## src/rtl/bitwise_seq_unit_pkg.sv

```systemverilog
// Shared opcode definitions for the bitwise units (also consumed by the ALU).
package bitwise_seq_unit_pkg;

    typedef logic [2:0] op_t;

    localparam op_t OP_AND  = 3'b000;
    localparam op_t OP_OR   = 3'b001;
    localparam op_t OP_XOR  = 3'b010;
    localparam op_t OP_NAND = 3'b011;
    localparam op_t OP_NOR  = 3'b100;
    localparam op_t OP_XNOR = 3'b101;
    localparam op_t OP_NOT  = 3'b110;
    localparam op_t OP_PASS = 3'b111;

    localparam int unsigned NUM_OPS = 8;

    typedef enum logic [1:0] {
        ST_IDLE = 2'd0,
        ST_RUN  = 2'd1,
        ST_DONE = 2'd2
    } state_t;

endpackage

```

## src/rtl/bitwise_slice.sv

```systemverilog
// Combinational SLICE-bit gate bank: every gate evaluated per bit, opcode picks one.
module bitwise_slice
    import bitwise_seq_unit_pkg::*;
#(
    parameter int unsigned SLICE = 4
) (
    input  logic [SLICE-1:0] a,
    input  logic [SLICE-1:0] b,
    input  op_t              op,
    output logic [SLICE-1:0] y_c
);

    for (genvar i = 0; i < SLICE; i++) begin : g_bit
        logic [NUM_OPS-1:0] gate_c;

        assign gate_c[OP_AND]  = a[i] & b[i];
        assign gate_c[OP_OR]   = a[i] | b[i];
        assign gate_c[OP_XOR]  = a[i] ^ b[i];
        assign gate_c[OP_NAND] = ~(a[i] & b[i]);
        assign gate_c[OP_NOR]  = ~(a[i] | b[i]);
        assign gate_c[OP_XNOR] = ~(a[i] ^ b[i]);
        assign gate_c[OP_NOT]  = ~a[i];
        assign gate_c[OP_PASS] = a[i];

        assign y_c[i] = gate_c[op];
    end

endmodule

```

## src/rtl/bitwise_seq_unit.sv

```systemverilog
// Bit-serial (SLICE bits per cycle) bitwise operation unit with valid/ready on both sides.
module bitwise_seq_unit
    import bitwise_seq_unit_pkg::*;
#(
    parameter int unsigned WIDTH = 16,
    parameter int unsigned SLICE = 4
) (
    input  logic             clk,
    input  logic             rst_n,
    input  logic             in_valid,
    output logic             in_ready,
    input  logic [WIDTH-1:0] a,
    input  logic [WIDTH-1:0] b,
    input  op_t              op,
    output logic             out_valid,
    input  logic             out_ready,
    output logic [WIDTH-1:0] result,
    output logic             zero
);

    localparam int unsigned SLICE_SAFE = (SLICE > 0) ? SLICE : 1;
    localparam int unsigned NUM_SLICES = WIDTH / SLICE_SAFE;
    localparam int unsigned CNT_W      = (NUM_SLICES > 1) ? $clog2(NUM_SLICES) : 1;

    if ((SLICE < 1) || ((WIDTH % SLICE_SAFE) != 0)) begin : g_param_check
        $error("bitwise_seq_unit: WIDTH must be a nonzero multiple of SLICE");
    end

    state_t                 state_q, state_d;
    logic [CNT_W-1:0]       cnt_q, cnt_d;
    logic [WIDTH-1:0]       a_q, a_d;
    logic [WIDTH-1:0]       b_q, b_d;
    op_t                    op_q, op_d;
    logic [WIDTH-1:0]       result_d;
    logic                   zero_d;
    logic                   out_valid_d;
    logic                   in_ready_d;
    logic [SLICE_SAFE-1:0]  slice_a_c, slice_b_c, slice_y_c;

    // Select the operand slice addressed by the counter.
    always_comb begin
        slice_a_c = '0;
        slice_b_c = '0;
        for (int s = 0; s < NUM_SLICES; s++) begin
            if (cnt_q == CNT_W'(s)) begin
                slice_a_c = a_q[s*SLICE_SAFE +: SLICE_SAFE];
                slice_b_c = b_q[s*SLICE_SAFE +: SLICE_SAFE];
            end
        end
    end

    bitwise_slice #(
        .SLICE (SLICE_SAFE)
    ) u_slice (
        .a   (slice_a_c),
        .b   (slice_b_c),
        .op  (op_q),
        .y_c (slice_y_c)
    );

    // Next-state and next-output logic.
    always_comb begin
        state_d     = state_q;
        cnt_d       = cnt_q;
        a_d         = a_q;
        b_d         = b_q;
        op_d        = op_q;
        result_d    = result;
        zero_d      = zero;
        out_valid_d = out_valid;
        in_ready_d  = in_ready;

        unique case (state_q)
            ST_IDLE: begin
                if (in_valid && in_ready) begin
                    a_d        = a;
                    b_d        = b;
                    op_d       = op;
                    result_d   = '0;
                    cnt_d      = '0;
                    in_ready_d = 1'b0;
                    state_d    = ST_RUN;
                end
            end
            ST_RUN: begin
                for (int s = 0; s < NUM_SLICES; s++) begin
                    if (cnt_q == CNT_W'(s)) begin
                        result_d[s*SLICE_SAFE +: SLICE_SAFE] = slice_y_c;
                    end
                end
                cnt_d = cnt_q + CNT_W'(1);
                if (cnt_q == CNT_W'(NUM_SLICES - 1)) begin
                    cnt_d       = '0;
                    zero_d      = (result_d == '0);
                    out_valid_d = 1'b1;
                    state_d     = ST_DONE;
                end
            end
            ST_DONE: begin
                if (out_ready) begin
                    out_valid_d = 1'b0;
                    in_ready_d  = 1'b1;
                    state_d     = ST_IDLE;
                end
            end
            default: begin
                out_valid_d = 1'b0;
                in_ready_d  = 1'b1;
                state_d     = ST_IDLE;
            end
        endcase
    end

    always_ff @(posedge clk or negedge rst_n) begin
        if (!rst_n) begin
            state_q   <= ST_IDLE;
            cnt_q     <= '0;
            a_q       <= '0;
            b_q       <= '0;
            op_q      <= OP_AND;
            result    <= '0;
            zero      <= 1'b0;
            out_valid <= 1'b0;
            in_ready  <= 1'b1;
        end else begin
            state_q   <= state_d;
            cnt_q     <= cnt_d;
            a_q       <= a_d;
            b_q       <= b_d;
            op_q      <= op_d;
            result    <= result_d;
            zero      <= zero_d;
            out_valid <= out_valid_d;
            in_ready  <= in_ready_d;
        end
    end

endmodule

```

## config.mk

```make
export PLATFORM = asap7
export DESIGN_NAME = bitwise_seq_unit
export DESIGN_NICKNAME = d
export VERILOG_FILES = /design/src/rtl/bitwise_seq_unit_pkg.sv /design/src/rtl/bitwise_slice.sv /design/src/rtl/bitwise_seq_unit.sv
export SDC_FILE = /design/constraint.sdc
export NUM_CORES = 1
export LEC_CHECK = 0
export ABC_AREA = 1
export BUFFER_PORTS_ARGS = -buffer_cell BUFx2_ASAP7_75t_R
export CORE_ASPECT_RATIO = 1.25
export CORE_MARGIN = 1
export CORE_UTILIZATION = 25
export CORNER = TC
export DETAILED_ROUTE_END_ITERATION = 10
export PLACE_DENSITY = 0.43
export SLEW_MARGIN = 5
export SYNTH_ARGS = -nofsm -noshare
export SYNTH_HDL_FRONTEND = slang
export SYNTH_HIERARCHICAL = 1
export SYNTH_MINIMUM_KEEP_SIZE = 0
export SYNTH_SLANG_ARGS = --single-unit
```

## constraint.sdc

```tcl
# times in ps, capacitances in fF
create_clock -name clk -period 639 [get_ports clk]
set_input_delay 191.7 -clock clk [delete_from_list [all_inputs] [get_ports clk]]
set_output_delay 191.7 -clock clk [all_outputs]
set_load 1 [all_outputs]
```

After elaboration in Yosys (flattened, before gate mapping)
Index checks and enable logic that the tools add are counted.
{"block": "classes", "addsub": 1, "n_reduce_logical": 11, "magnitude_cmp": 1, "n_eq_ne": 8, "n_mux": 39, "n_bitwise": 30}
{"operator": "$mux W4", "count": 16}
{"operator": "$pmux W16 S2", "count": 1}
{"operator": "$not A1 Y1", "count": 18}
{"operator": "$logic_not A16 Y1", "count": 1}
{"operator": "$mux W16", "count": 1}
{"operator": "$bmux W1 S3", "count": 4}
{"operator": "$mux W2", "count": 5}
{"operator": "$reduce_and A3 Y1", "count": 3}
{"operator": "$mux W1", "count": 8}
{"operator": "$eq A2 B2 Y1 const B", "count": 3}
{"operator": "$ne A2 B2 Y1 const B", "count": 3}
{"operator": "$pmux W1 S3", "count": 2}
{"operator": "$pmux W2 S3", "count": 1}
{"operator": "$reduce_and A2 Y1", "count": 3}
{"operator": "$and A1 B1 Y1", "count": 4}
{"operator": "$eq A2 B1 Y1 const B", "count": 2}
{"operator": "$logic_not A2 Y1", "count": 2}
{"operator": "$lt A3 B4 Y1 const B", "count": 1}
{"operator": "$or A1 B1 Y1", "count": 4}
{"operator": "$pmux W2 S2", "count": 1}
{"operator": "$xor A1 B1 Y1", "count": 4}
{"operator": "$add A2 B1 Y2 const B", "count": 1}
{"operator": "$reduce_bool A2 Y1", "count": 1}
{"operator": "$logic_and A1 B1 Y1", "count": 1}
{"block": "word_totals", "output_inout_bits": 19, "ff_bits": 58, "inputBits": 39, "word_cells": 99}

Depth between registers and ports, before layout
Gate-level depths: netlist of the first run.
{"block": "logic_depth", "ltp_word": 12, "mapped_depth": 18, "ltp_nobuf": 16}

Hierarchy
The synthesis of the first run kept the hierarchy.
{"mod": "bitwise_seq_unit", "seq_area_each_um2": 21.987, "cells_per_inst": 324, "area_per_inst_um2": 45.329, "n_inst": 1}
{"mod": "bitwise_slice", "seq_area_each_um2": 0.000, "cells_per_inst": 63, "area_per_inst_um2": 6.357, "n_inst": 1}

Worst setup path after synthesis of the first run
Ideal clock, no wire load.
{"block": "synth_timing", "path_kind": "register -> register", "from": "reg cnt_q[1]", "to": "reg zero", "arrival_ps": 395.4, "path_slack_ps": 220.3, "stages_incl_launch_ff": 19, "t_required_ps": 615.8, "cell_sequence": "DFFASRHQNx1 -> BUFx6f -> INVx1 -> BUFx3 -> NOR2x2 -> AO22x1 -> AO221x1 -> NOR2x1 -> INVx1 -> AO21x1 -> NAND2x1 -> NAND2x2 -> INVx1 -> NOR2x1 -> NOR2x1 -> NAND2x1 -> NOR2x1 -> NAND3x1 -> OAI21x1"}
{"block": "synth_between", "elab_chain_len": 12, "word_cells_on_any_way": 58, "classes_between": "eq/ne (3); mux (24); bitwise (28); reduce/logical (3)"}
{"element": "start, declared", "line": "bitwise_seq_unit.sv:30", "rtl": "logic [CNT_W-1:0] cnt_q, cnt_d;"}
{"element": "start signal, assigned", "line": "bitwise_seq_unit.sv:127", "rtl": "cnt_q <= cnt_d;"}
{"element": "$logic_not A2 Y1", "line": "bitwise_seq_unit.sv:45", "rtl": "if (cnt_q == CNT_W'(s)) begin"}
{"element": "$mux W4 (3 in series)", "line": "bitwise_seq_unit.sv:45"}
{"element": "$mux W4 *", "line": "bitwise_seq_unit.sv:45"}
{"element": "named net slice_b_c[0]", "line": "bitwise_seq_unit.sv:38", "rtl": "logic [SLICE_SAFE-1:0] slice_a_c, slice_b_c, slice_y_c;"}
{"element": "$and A1 B1 Y1 (tied with other cells)", "line": "bitwise_slice.sv:16, bitwise_slice.sv:19"}
{"element": "$not A1 Y1 (on tied branches)", "line": "bitwise_slice.sv:19, bitwise_slice.sv:20, bitwise_slice.sv:21"}
{"element": "$bmux W1 S3 *", "line": "bitwise_slice.sv:25", "rtl": "assign y_c[i] = gate_c[op];"}
{"element": "$mux W1 (not written as such) *", "line": "bitwise_slice.sv:25"}
{"element": "named net slice_y_c[0]", "line": "bitwise_seq_unit.sv:38"}
{"element": "$mux W4", "line": "bitwise_seq_unit.sv:87", "rtl": "if (cnt_q == CNT_W'(s)) begin"}
{"element": "$mux W4", "line": "bitwise_seq_unit.sv:73", "rtl": "unique case (state_q)"}
{"element": "$logic_not A16 Y1 *", "line": "bitwise_seq_unit.sv:94", "rtl": "zero_d = (result_d == '0);"}
{"element": "end signal, assigned", "line": "bitwise_seq_unit.sv:132", "rtl": "zero <= zero_d;"}
{"element": "end, declared", "line": "bitwise_seq_unit.sv:18", "rtl": "output logic zero"}
Mark *: on every way through the listed nets, which the timed path passes. The rest lies on a longest branch. The select of a mux whose other input is x is not followed.
A chain may end at the register's enable or synchronous reset.

Worst setup path in the final report of the first run
Ends and elaborated chain as after synthesis.

==> results of run 1 <==
final cells by class:
cell class	instances	area [µm²]
Fill cell	1031	142
Multi-Input combinational cell	226	23.7
Sequential cell	58	22.0
Timing Repair Buffer	60	4.42
Inverter	80	3.65
Tap cell	118	3.44
Tie cell	58	2.54
Clock buffer	15	1.69
Clock inverter	1	0.0729
layout by cell type (no fill, tap or decap), types with 3 or more instances in the layout:
cell and n:
NOR2x1 17, AND2x2 4, AO22x1 8, DFFASRHQNx1 58
OAI22x1 8, BUFx4 9, NOR3x1 3, BUFx2 60
OA22x2 6, NAND3x1 3, INVx2 6, INVx3 3
NAND2x2 4, NAND2x1 21, BUFx3 3, OAI21x1 28
AOI21x1 17, AO21x1 49, AND3x1 36, AO32x1 9
TIEHIx1 58, INVx1 72
worst paths after layout:
kind	to	slack (ps)	depth (start not counted)
max	zero	142	17
min	out_valid	57	1
max reg2reg	zero	142	17
min reg2reg	out_valid	57	1
max in group asynchronous	a_q[1]	379	2
min in group asynchronous	result[6]	151	1
where the power goes:
group | switching [mW] | leakage (nW) | internal [mW]
combinational | 0.280 | 26.3 | 0.161
clock | 0.0385 | 2.14 | 0.0472
sequential | 0.0240 | 9.47 | 0.163
cell usage after synthesis:
| master | n | area [µm²] |
|---|---|---|
| INVx1 | 72 | 3.15 |
| DFFASRHQNx1 | 58 | 22.0 |
| AO21x1 | 49 | 4.29 |
| AND3x1 | 36 | 3.15 |
| OAI21x1 | 28 | 3.27 |
| NAND2x1 | 21 | 1.84 |
| AOI21x1 | 17 | 1.98 |
| NOR2x1 | 17 | 1.49 |
| BUFx2 | 10 | 0.729 |
| AO32x1 | 9 | 1.05 |
| AO22x1 | 8 | 1.05 |
| OAI22x1 | 8 | 1.17 |
| INVx2 | 6 | 0.350 |
| OA22x2 | 6 | 0.875 |
| AND2x2 | 4 | 0.350 |
| BUFx3 | 4 | 0.350 |
| BUFx6f | 4 | 0.583 |
| NAND2x2 | 4 | 0.583 |
| BUFx4f | 3 | 0.350 |
| NAND3x1 | 3 | 0.481 |
| NOR3x1 | 3 | 0.481 |
| AND2x4 | 2 | 0.292 |
| AO221x1 | 2 | 0.292 |
| INVx3 | 2 | 0.146 |
| MAJx2 | 2 | 0.262 |
| NOR2x2 | 2 | 0.292 |
| OA21x2 | 2 | 0.204 |
| AOI211x1 | 1 | 0.175 |
| BUFx12f | 1 | 0.262 |
| OR2x2 | 1 | 0.0875 |
| OR3x1 | 1 | 0.0875 |
| TIEHIx1 | 1 | 0.0437 |
registers in the layout, summed over array words and instances (netlist names):
signal	flops
zero	1
in_ready	1
cnt_q	2
out_valid	1
state_q	2
result	16
op_q	3
b_q	16
a_q	16
per-stage QoR:
| step | util [%] | worst slack (ps) | total power, mW |
|---|---|---|---|
| 5_1_grt | 30.2 | 116 | 0.750 |
| 4_1_cts | 30.2 | 142 | 0.721 |
| 3_3_place_gp | 29.3 | 152 | 0.633 |
| 2_1_floorplan | - | 220 | 0.593 |
| 6_report | 30.2 | 142 | 0.714 |
| 3_5_place_dp | 29.3 | 140 | 0.635 |
metal layers:
layer  part of all wire [%]  track usage, %  vias up
M6                        0               0        0
M4                      4.3            1.57       36
M3                       50            11.2      116
M2                       41            11.2     2025
M1                        -               -     1435
M5                      3.6            2.25        0
M7                        0               0        -
cells by family (layout without fill, tap and decap cells):
logic type | count (synthesis) | in the layout
DFF | 58 | 58
buffers and inverters | 102 | 156
other | 1 | 58
and+or+nand+nor | 94 | 94
adders and majority gates | 2 | 2
AOI/OAI and AO/OA | 130 | 130
==> summary.md, run 1 <==
| Metric | Value |
|---|---|
| Status | finished clean |
| M3 Wirelength | approximately 570 µm |
| Min cycle time layout | about 500 ps |
| Io pins | 58 |
| Hold Path Class | register to register |
| CP bufs+invs | 4 |
| Vias per inst | about 6 |
| Post-DRT Antenna Nets | 0 |
| CP most frequent cell | NOR2x1 |
| Clock tree buffer depth | 2 |
| Unique masters post-synth | 32 |
| Critical path arrival | between 500 and 600 ps |
| Compound-Gate Fraction of Synth Area | between 20 and 30% |
| Max frequency | between 2000 and 2500 MHz |
| Synth-to-Final Area Change | 19.0% |
| H-tree lvl count | 3 |
| Seq/Total Area, Yosys | a little over two fifths |
| Worst vdd ir | ~1900 µV |
| CP max stage cell | INVx1 |
| CP max stage delay | between 60 and 70 ps |
| Worst-Skew Late Latency | between 60 and 70 ps |
| Vias in the first global route | 3619 |
| Yosys warning count | 33 |
| # nets final | approximately 530 |
| DR iter-0 viols | 52 |
| Reg clk slew, reported paths | 20 ps |
| Unrepaired setup endpoints after global routing | no |
| Simple logic cell fraction of the synthesized area | between 15 and 20% |
| Hold Slack | 57.0 ps |
| Cell Chain, Critical Path | BUFx3 -> INVx1 -> NOR2x2 -> AO22x1 -> AO221x1 -> NOR2x1 -> INVx1 -> AO21x1 -> NAND2x1 -> NAND2x2 -> INVx1 -> NOR2x1 -> NOR2x1 -> NAND2x1 -> NOR2x1 -> NAND3x1 -> OAI21x1 |
| CP Launch Type | register |
| Largest family of logic cells by synthesized area | compound AO/OA/AOI/OAI gates |
| Measured slew at the worst slew-check pin | about 180 ps |
| TritonRoute pass-1 iters | 4 |
| Wire per inst | approximately 1.8 µm |
| Adder-cell share of the synthesized area | 0.508% |
| Total negative slack | 0 ps |
| Pwr dens | about 12000 mW/mm² |
| Hold Fails Final Rpt | 0 |
| Routed WL | around 1100 µm |
| Post-CTS Resized | 0 |
| CP startpoint | cnt_q[1] |
| Max Cap Viol | 0 |
| Tcrit/Tclk final | just under 80% |
| Final cell count without fillers | around 600 |
| Syn_area_per_cell | roughly 0.13 µm² |
| Synthesis-stage register bit count | 58 |
| CTS tree | built |
| Core ar. | approximately 200 µm² |
| M4 routed WL | roughly 48 µm |
| Finished Cell Area | 61.5 µm² |
| Hold buffer count at CTS | 0 |
| Post-synthesis cell area | 51.7 µm² |
| WP data required | between 600 and 700 ps |
| First-pass GRT wire length | about 1800 µm |
| Die area | approximately 270 µm² |
| Port Buffer Count | 57 |
| Largest net degree at the start of global routing | 37 |
| Initial Util | around a quarter |
| Worst Min Path Start | out_valid |
| Clock root cell | BUFx4 |
| Critical path class | register to register |
| Postcts setup bufs | 0 |
| Tot GR Track Use | under 10% |
| Slew margin rel. | ~45% |
| GR Overflow Total | 0 |
| CTS buffer count | 9 |
| Delay-heaviest family, CP | simple AND/OR/NAND/NOR gates |
| Hpwl dp | just under 900 µm |
| Post-route DRC | 0 |
| Mapped Cells | between 300 and 400 |
| Reg-to-reg startpoint | cnt_q[1] |
| Site Rows | between 50 and 60 |
| CP Max Fanout | 15 |
| Routability cong. | around 0.53 |
| Die W | between 10 and 15 µm |
| Die Height | about 18 µm |
| Pins Over Slew Limit | 0 |
| Leakage | about 38 nW |
| Share of cells above drive strength 1 | a little over a fifth |
| WL M2 | approximately 470 µm |
| Sink Count | 58 |
| Crit end category | register |
| Placed insts | 600 |
| Routed via count | ~3600 |
| Area after DPL | 59.8 µm² |
| Antenna diodes | 0 |
| Setup violations, final | 0 |
| Xor/xnor share of the synthesized area | 0% |
| Worst Skew | between 3 and 4 ps |
(Power assumes the default switching activity.)
==> run 2, diff against run 1 <==
- ABC_AREA: 1 -> 0
- clock period: 639 -> 520 ps (I/O delays scaled with it)
==> run 2 against run 1 <==
Compared with the run above:
- synthesized cell count decreased by 11%
- first-iteration DRC count increased by 88%
- setup slack got worse by 67 ps
- clock-buffer cell count increased by 1
- sequential power increased by 40%
- non-clock buffer count increased by 1
- critical path type unchanged
==> summary.md, run 2 <==
| Metric | Value |
|---|---|
| Unique masters post-synth | 32 (unchanged) |
| DR iter-0 viols | 98 (+88%) |
| Critical path arrival | 489 ps (-54 ps) |
| Total negative slack | 0 ps (unchanged) |
| Routability cong. | 0.515 (-3.4%) |
| WP data required | 565 ps (-121 ps) |
| Pwr dens | 15000 mW/mm² (+29%) |
| Post-synth ARST share | 100% (unchanged) |
| Clock share of power | 13.1% (+1.1 points) |
| Slew margin rel. | 45.5% (+0.74 points) |
| Largest family of logic cells by synthesized area | compound AO/OA/AOI/OAI gates |
| Synthesis-stage register bit count | 58 (unchanged) |
| Post-synthesis cell area | 49.7 µm² (-3.8%) |
| Die Height | 17.8 µm (-1.7%) |
| Worst vdd ir | 2270 µV (+18%) |
| Top flop regs | a_q x16, b_q x16, result x16 |
| Adder-cell share of the synthesized area | 0% (-0.51 points) |
| Top-count cell post-synth | DFFASRHQNx1 |
| Post-synth top area share | 44.2% (+1.7 points) |
| Fin util | 29.7% (-0.46 points) |
| Internal | 0.521 mW (+40%) |
| Pins Over Slew Limit | 0 (unchanged) |
| Unrepaired setup endpoints after global routing | no |
| CTS buffer count | 9 (unchanged) |
| H-tree lvl count | 3 (unchanged) |
| Clock tree buffer depth | 2 (unchanged) |
| Post-CTS Resized | 0 (unchanged) |
| Switching portion of total power | 40.7% (-7.3 points) |
| Antenna diodes | 0 (unchanged) |
| Measured slew at the worst slew-check pin | 174 ps (-2.36 ps) |
| Setup violations, final | 0 (unchanged) |
| CP Max Fanout | 36 (+21) |
| Post-DRT Antenna Nets | 0 (unchanged) |
| Vias per inst | 5.99 (+2.2%) |
| CP Launch Type | register |
| Tcrit/Tclk final | 85.5% (+7.7 points) |
| Hold buffer count at CTS | 0 (unchanged) |
| Status | finished clean |
| Die W | 14.6 µm (-1.7%) |
| Top_reg_cell synth | DFFASRHQNx1 |
| Synth area leader | DFFASRHQNx1 |
| Max frequency | 2250 MHz (+12%) |
| Io pins | 58 (unchanged) |
| Placed insts | 553 (-7.8%) |
| Routed WL | 1080 µm (-4.2%) |
| TritonRoute pass-1 iters | 4 (unchanged) |
| Sink Count | 58 (unchanged) |
| Final WS setup | 75.4 ps (-66.6 ps) |
| CTS tree | built |
| CP max stage delay | 60 ps (-2 ps) |
| Yosys warning count | 33 (unchanged) |
| Most frequent cells in the layout | 60 x BUFx2, 58 x DFFASRHQNx1, 58 x TIEHIx1 |
| Clock root cell | BUFx4 |
| Core ar. | 197 µm² (-3.4%) |
| Routed via count | 3411 (-5.6%) |
| Site Rows | 58 (-1.7%) |
| Seq/Total Area, Yosys | 44.2% (+1.7 points) |
| GR Overflow Total | 0 (unchanged) |
| Share of cells above drive strength 1 | 34.4% (+13 points) |
| Mapped Cells | 345 (-11%) |
| Synth-to-Final Area Change | 17.8% |
| Min cycle time layout | 445 ps (-52.4 ps) |
| Hold Fails Final Rpt | 0 (unchanged) |
| Final cell count without fillers | 569 (-7.6%) |
| Compound-Gate Fraction of Synth Area | 26.6% (-1.2 points) |
| Worst Skew | 4.41 ps (+0.859 ps) |
| Commonest cells in the netlist | 58 x DFFASRHQNx1, 44 x NOR2x1, 41 x INVx1 |
| CP max stage cell | DFFASRHQNx1 |
| Reg clk slew, reported paths | 21 ps (about the same) |
| Part of the power in combinational logic | 57.3% (-4.4 points) |
| Wire per inst | 1.90 µm (+3.7%) |
| Commonest non-fill, non-tap cell in the layout | BUFx2 |
| Sequential share of power | 29.7% (+3.5 points) |
| Simple logic cell fraction of the synthesized area | 17.5% (-0.15 points) |
| Die area | 260 µm² (-3.3%) |
| Leakage | 36.6 nW (-3.2%) |
| CP most frequent cell | NOR2x1 |
| Hpwl dp | 775 µm (-12%) |
| Critical path class | register to register |
| Hold Path Class | register to register |
| Postcts setup bufs | 0 (unchanged) |
| Vias in the first global route | 3333 (-7.9%) |
| # nets final | 487 (-8.5%) |
| Area contributors post-synth | DFFASRHQNx1 44%, AO21x2 7.8%, NOR2x1 7.7% |
| Worst-Skew Late Latency | 62 ps (about the same) |
| Post-route DRC | 0 (unchanged) |
| Cell Chain, Critical Path | BUFx6f -> INVx5 -> OAI21x1 -> AO21x1 -> NOR2x1 -> OR3x1 -> OA211x2 -> AO21x2 -> NOR2x1 -> AND5x1 -> AND3x1 -> AO31x2 |
| Tot GR Track Use | 5.26% (-0.097 points) |
| Syn_area_per_cell | 0.144 µm² (+7.9%) |
| Crit end category | register |
| Port Buffer Count | 57 (unchanged) |
| Hold Slack | 67.9 ps (+10.9 ps) |
| Xor/xnor share of the synthesized area | 0% (unchanged) |
| Initial Util | 25.2% (-0.12 points) |
| Largest net degree at the start of global routing | 61 (+65%) |
| Switching pwr | 0.357 mW (+4.4%) |
| Max Cap Viol | 0 (unchanged) |
| Worst slack at placement | 82.5 ps (-57.5 ps) |
| First-pass GRT wire length | 1710 µm (-5.7%) |
==> run 2: path summary, 6_finish.rpt <==
check,startpoint,to,slack [ps],depth (start not counted)
setup / recovery,cnt_q[0],zero,75,12
min in group asynchronous,rst_n,b_q[1],119,1
hold reg to reg,result[13],result[13],68,2
hold / removal,result[13],result[13],68,2
setup reg to reg,cnt_q[0],zero,75,12
max in group asynchronous,rst_n,a_q[0],290,2
==> run 2: critical path, delay by kind of cell, from the launching register on <==
family / cells / cell delay [ps]
DFF: 1 / 60
buffers and inverters: 2 / 66
and+or+nand+nor: 5 / 144
AOI/OAI and AO/OA: 5 / 147
==> run 2: area by class of cell <==
class                      count  area [µm²]
multi-input combinational    214        21.9
clock buffer                  16        1.92
timing repair buffer          61        4.62
tap                          116        3.38
fill                         978         138
sequential                    58        22.0
tie                           58        2.54
inverter                      46        2.17
==> run 2: cells by family (layout without fill, tap and decap cells) <==
logic type,count (synthesis),after routing
buffers and inverters,72,123
AO/OA/AOI/OAI,120,120
other,1,58
flip-flops,58,58
AND/OR/NAND/NOR,94,94
==> run 2: metrics by stage <==
| stage | area (µm²) | power (mW) |
|---|---|---|
| after detailed placement | 56.6 | 0.772 |
| after CTS | 58.6 | 0.887 |
| final | 58.6 | 0.879 |
| after floorplan | 52.2 | 0.731 |
| after global routing | 58.6 | 0.921 |
| after global placement | 56.6 | 0.767 |
==> run 2: power groups by stage <==
stage	clock [mW]	sequential, mW	combinational (mW)
global route	0.122	0.266	0.533
finish	0.115	0.261	0.503
floorplan	0	0.257	0.474
global placement	0	0.267	0.500
detailed placement	0	0.266	0.506
CTS	0.118	0.262	0.507
==> run 2: layer usage <==
layer / GRT usage [%] / share of wire (%) / wire length (µm) / up-vias
M1: - / - / - / 1323
M2: 11.4 / 40 / 431 / 1907
M3: 10.2 / 49 / 533 / 139
M4: 1.85 / 6.3 / 68 / 42
M5: 2.48 / 4.2 / 45 / 0
M6: 0 / 0 / 0 / 0
M7: 0 / 0 / 0 / -
==> run 3, diff against run 2 <==
- clock period: 520 -> 424 ps (I/O delays scaled with it)
==> run 3 against run 2 <==
Compared with the run above:
- cell count up 2.1%
- global-route usage fell by 0.073 points
- routed wire length shrank 0.65%
- flip-flop and latch count did not move
- fmax is 6.4% higher
- clock skew is 0.76 ps lower
- setup slack lost 69 ps
- die area is the same
- largest power group unchanged
- highest routed layer unchanged
- sequential share of layout area fell by 0.75 points
==> summary.md, run 3 (synthesized netlist as in run 2, its figures left out) <==
| Metric | Value |
|---|---|
| CP Max Fanout | 25 (-31%) |
| CP endpoint | zero |
| Worst r2r dst | zero |
| DR iter-0 viols | 68 (-31%) |
| Max Cap Viol | 0 (unchanged) |
| WL M2 | 418 µm (-3.0%) |
| Hold Fails Final Rpt | 0 (unchanged) |
| Final WS setup | 6.08 ps (-69.3 ps) |
| # nets final | 500 (+2.7%) |
| Layout fillers | 969 (-0.92%) |
| Slew margin rel. | 68.8% (+23 points) |
| Share of cells above drive strength 1 | 36.6% (+2.1 points) |
| Routed WL | 1070 µm (-0.65%) |
| Synth-to-Final Area Change | 20.2% |
| Die W | 14.6 µm (unchanged) |
| Reg-to-reg startpoint | cnt_q[0] |
| Core ar. | 197 µm² (unchanged) |
| Post-DRT Antenna Nets | 0 (unchanged) |
| Tot GR Track Use | 5.19% (-0.073 points) |
| Cell Chain, Critical Path | BUFx10 -> OR2x2 -> OAI21x1 -> AO21x2 -> NOR2x1 -> OR3x1 -> OA211x2 -> AO21x2 -> NOR2x2 -> AND5x1 -> AND3x1 -> AO31x2 |
| Initial Util | 25.2% (unchanged) |
| Clock tree buffer depth | 2 (unchanged) |
| Leakage | 38.5 nW (+4.9%) |
| Unrepaired setup endpoints after global routing | yes |
| Routed via count | 3463 (+1.5%) |
| Worst path depth | 12 (unchanged) |
| Hpwl dp | 823 µm (+6.2%) |
| Pwr dens | 18600 mW/mm² (+24%) |
| First-pass GRT wire length | 1680 µm (-1.5%) |
| Worst-Skew Late Latency | 62 ps (about the same) |
| Wire per inst | 1.85 µm (-2.7%) |
| R2R setup slack | 6 ps (-69 ps) |
| Most frequent cells in the layout | 58 x DFFASRHQNx1, 58 x TIEHIx1, 58 x BUFx2 |
| Reg clk slew, reported paths | 19 ps (-2 ps) |
| Final cell count without fillers | 581 (+2.1%) |
| FF-to-FF path depth | 12 (unchanged) |
| Largest net degree at the start of global routing | 26 (-57%) |
| Top flop regs | a_q x16, b_q x16, result x16 |
| Placed insts | 565 (+2.2%) |
| M3 Wirelength | 542 µm (+1.7%) |
| Critical path arrival | 462 ps (-27 ps) |
| Vias in the first global route | 3207 (-3.8%) |
| Post-route DRC | 0 (unchanged) |
| Antenna diodes | 0 (unchanged) |
| Measured slew at the worst slew-check pin | 99.9 ps (-74.5 ps) |
| WP data required | 468 ps (-96 ps) |
| CP most frequent cell | AO21x2 |
| Site Rows | 58 (unchanged) |
| Die Height | 17.8 µm (unchanged) |
| Status | finished clean |
| Total power draw | 1.11 mW (+26%) |
| Sink Count | 58 (unchanged) |
| Crit end category | register |
| Pins Over Slew Limit | 0 (unchanged) |
| Min cycle time layout | 418 ps (-26.7 ps) |
| Clock root cell | BUFx4 |
| Io pins | 58 (unchanged) |
| CTS buffer count | 9 (unchanged) |
| Hold buffer count at CTS | 0 (unchanged) |
| Hold Slack | 68.1 ps (+0.238 ps) |
| Max frequency | 2390 MHz (+6.4%) |
| Worst slack at placement | 11.0 ps (-71.5 ps) |
| Delay-heaviest family, CP | simple AND/OR/NAND/NOR gates |
| M4 routed WL | 67 µm (-1.5%) |
| Worst Skew | 3.65 ps (-0.758 ps) |
| GR Overflow Total | 0 (unchanged) |
| Setup violations, final | 0 (unchanged) |
| CP max stage delay | 66 ps (+6 ps) |
| CP startpoint | cnt_q[0] |
| Worst vdd ir | 2680 µV (+18%) |
| Critical path class | register to register |
| CP bufs+invs | 1 (-1) |
| Vias per inst | 5.96 (-0.57%) |
| Total negative slack | 0 ps (unchanged) |
| Hold Path Class | register to register |
| CTS tree | built |
| Tcrit/Tclk final | 98.6% (+13 points) |
| CP Launch Type | register |
| Routability cong. | 0.534 (+3.7%) |
| Port Buffer Count | 57 (unchanged) |
| Die area | 260 µm² (unchanged) |
| H-tree lvl count | 3 (unchanged) |
| CP max stage cell | DFFASRHQNx1 |
| TritonRoute pass-1 iters | 3 (-1) |
[run 3: metrics by stage]
stage               instance area (µm²)  util [%]
floorplan                          52.5         -
global placement                   57.8      29.3
detailed placement                 57.8      29.3
CTS                                59.6      30.3
global route                       59.7      30.3
finish                             59.7      30.3
[run 3: how the worst min path moves through the flow]
| stage | depth (start not counted) | to | from |
|---|---|---|---|
| 3_5_place_dp | 2 | result[13] | result[13] |
| 6_report | 2 | result[13] | result[13] |
| 5_1_grt | 1 | b_q[2] | rst_n |
| 3_3_place_gp | 2 | zero | zero |
| 4_1_cts | 1 | b_q[2] | rst_n |
| 2_1_floorplan | 2 | zero | zero |
[run 3: what timing repair did]
item | in CTS | in global routing
resized for setup | 0 | 1
setup buffers | 0 | 1
endpoints found under the setup margin | 0 | 1
endpoints found under the hold margin | 0 | 0
[run 3: power by group]
group	switching, mW	total, mW	leakage, nW	internal [mW]
combinational	0.330	0.654	26.5	0.325
sequential	0.0600	0.322	9.73	0.262
clock	0.0576	0.132	2.24	0.0744
total	0.447	1.11	38.5	0.661
[run 3: per-layer routing]
metal	vias up	GRT usage, %	part of all wire [%]
M1	1348	-	-
M2	1925	11.0	39
M3	149	10.3	51
M4	41	1.85	6.3
M5	0	2.28	4.0
M6	0	0	0
M7	-	0	0
[run 3: layout make-up]
| class | instances | area (µm²) | area share [%] |
|---|---|---|---|
| inverters | 46 | 2.17 | 3.64 |
| multi-input cells | 214 | 22.0 | 36.8 |
| clock buffers | 14 | 1.72 | 2.88 |
| tie cells | 58 | 2.54 | 4.25 |
| repair buffers | 74 | 5.88 | 9.83 |
| well taps | 116 | 3.38 | 5.66 |
| clock inverters | 1 | 0.0729 | 0.122 |
| flip-flops and latches | 58 | 22.0 | 36.8 |
[run 3: worst min-delay path, delay by kind of cell, from the launching register on]
kind / cells / cell delay (ps)
compound gates: 1 / 20
flops: 1 / 53
buf+inv: 1 / 10
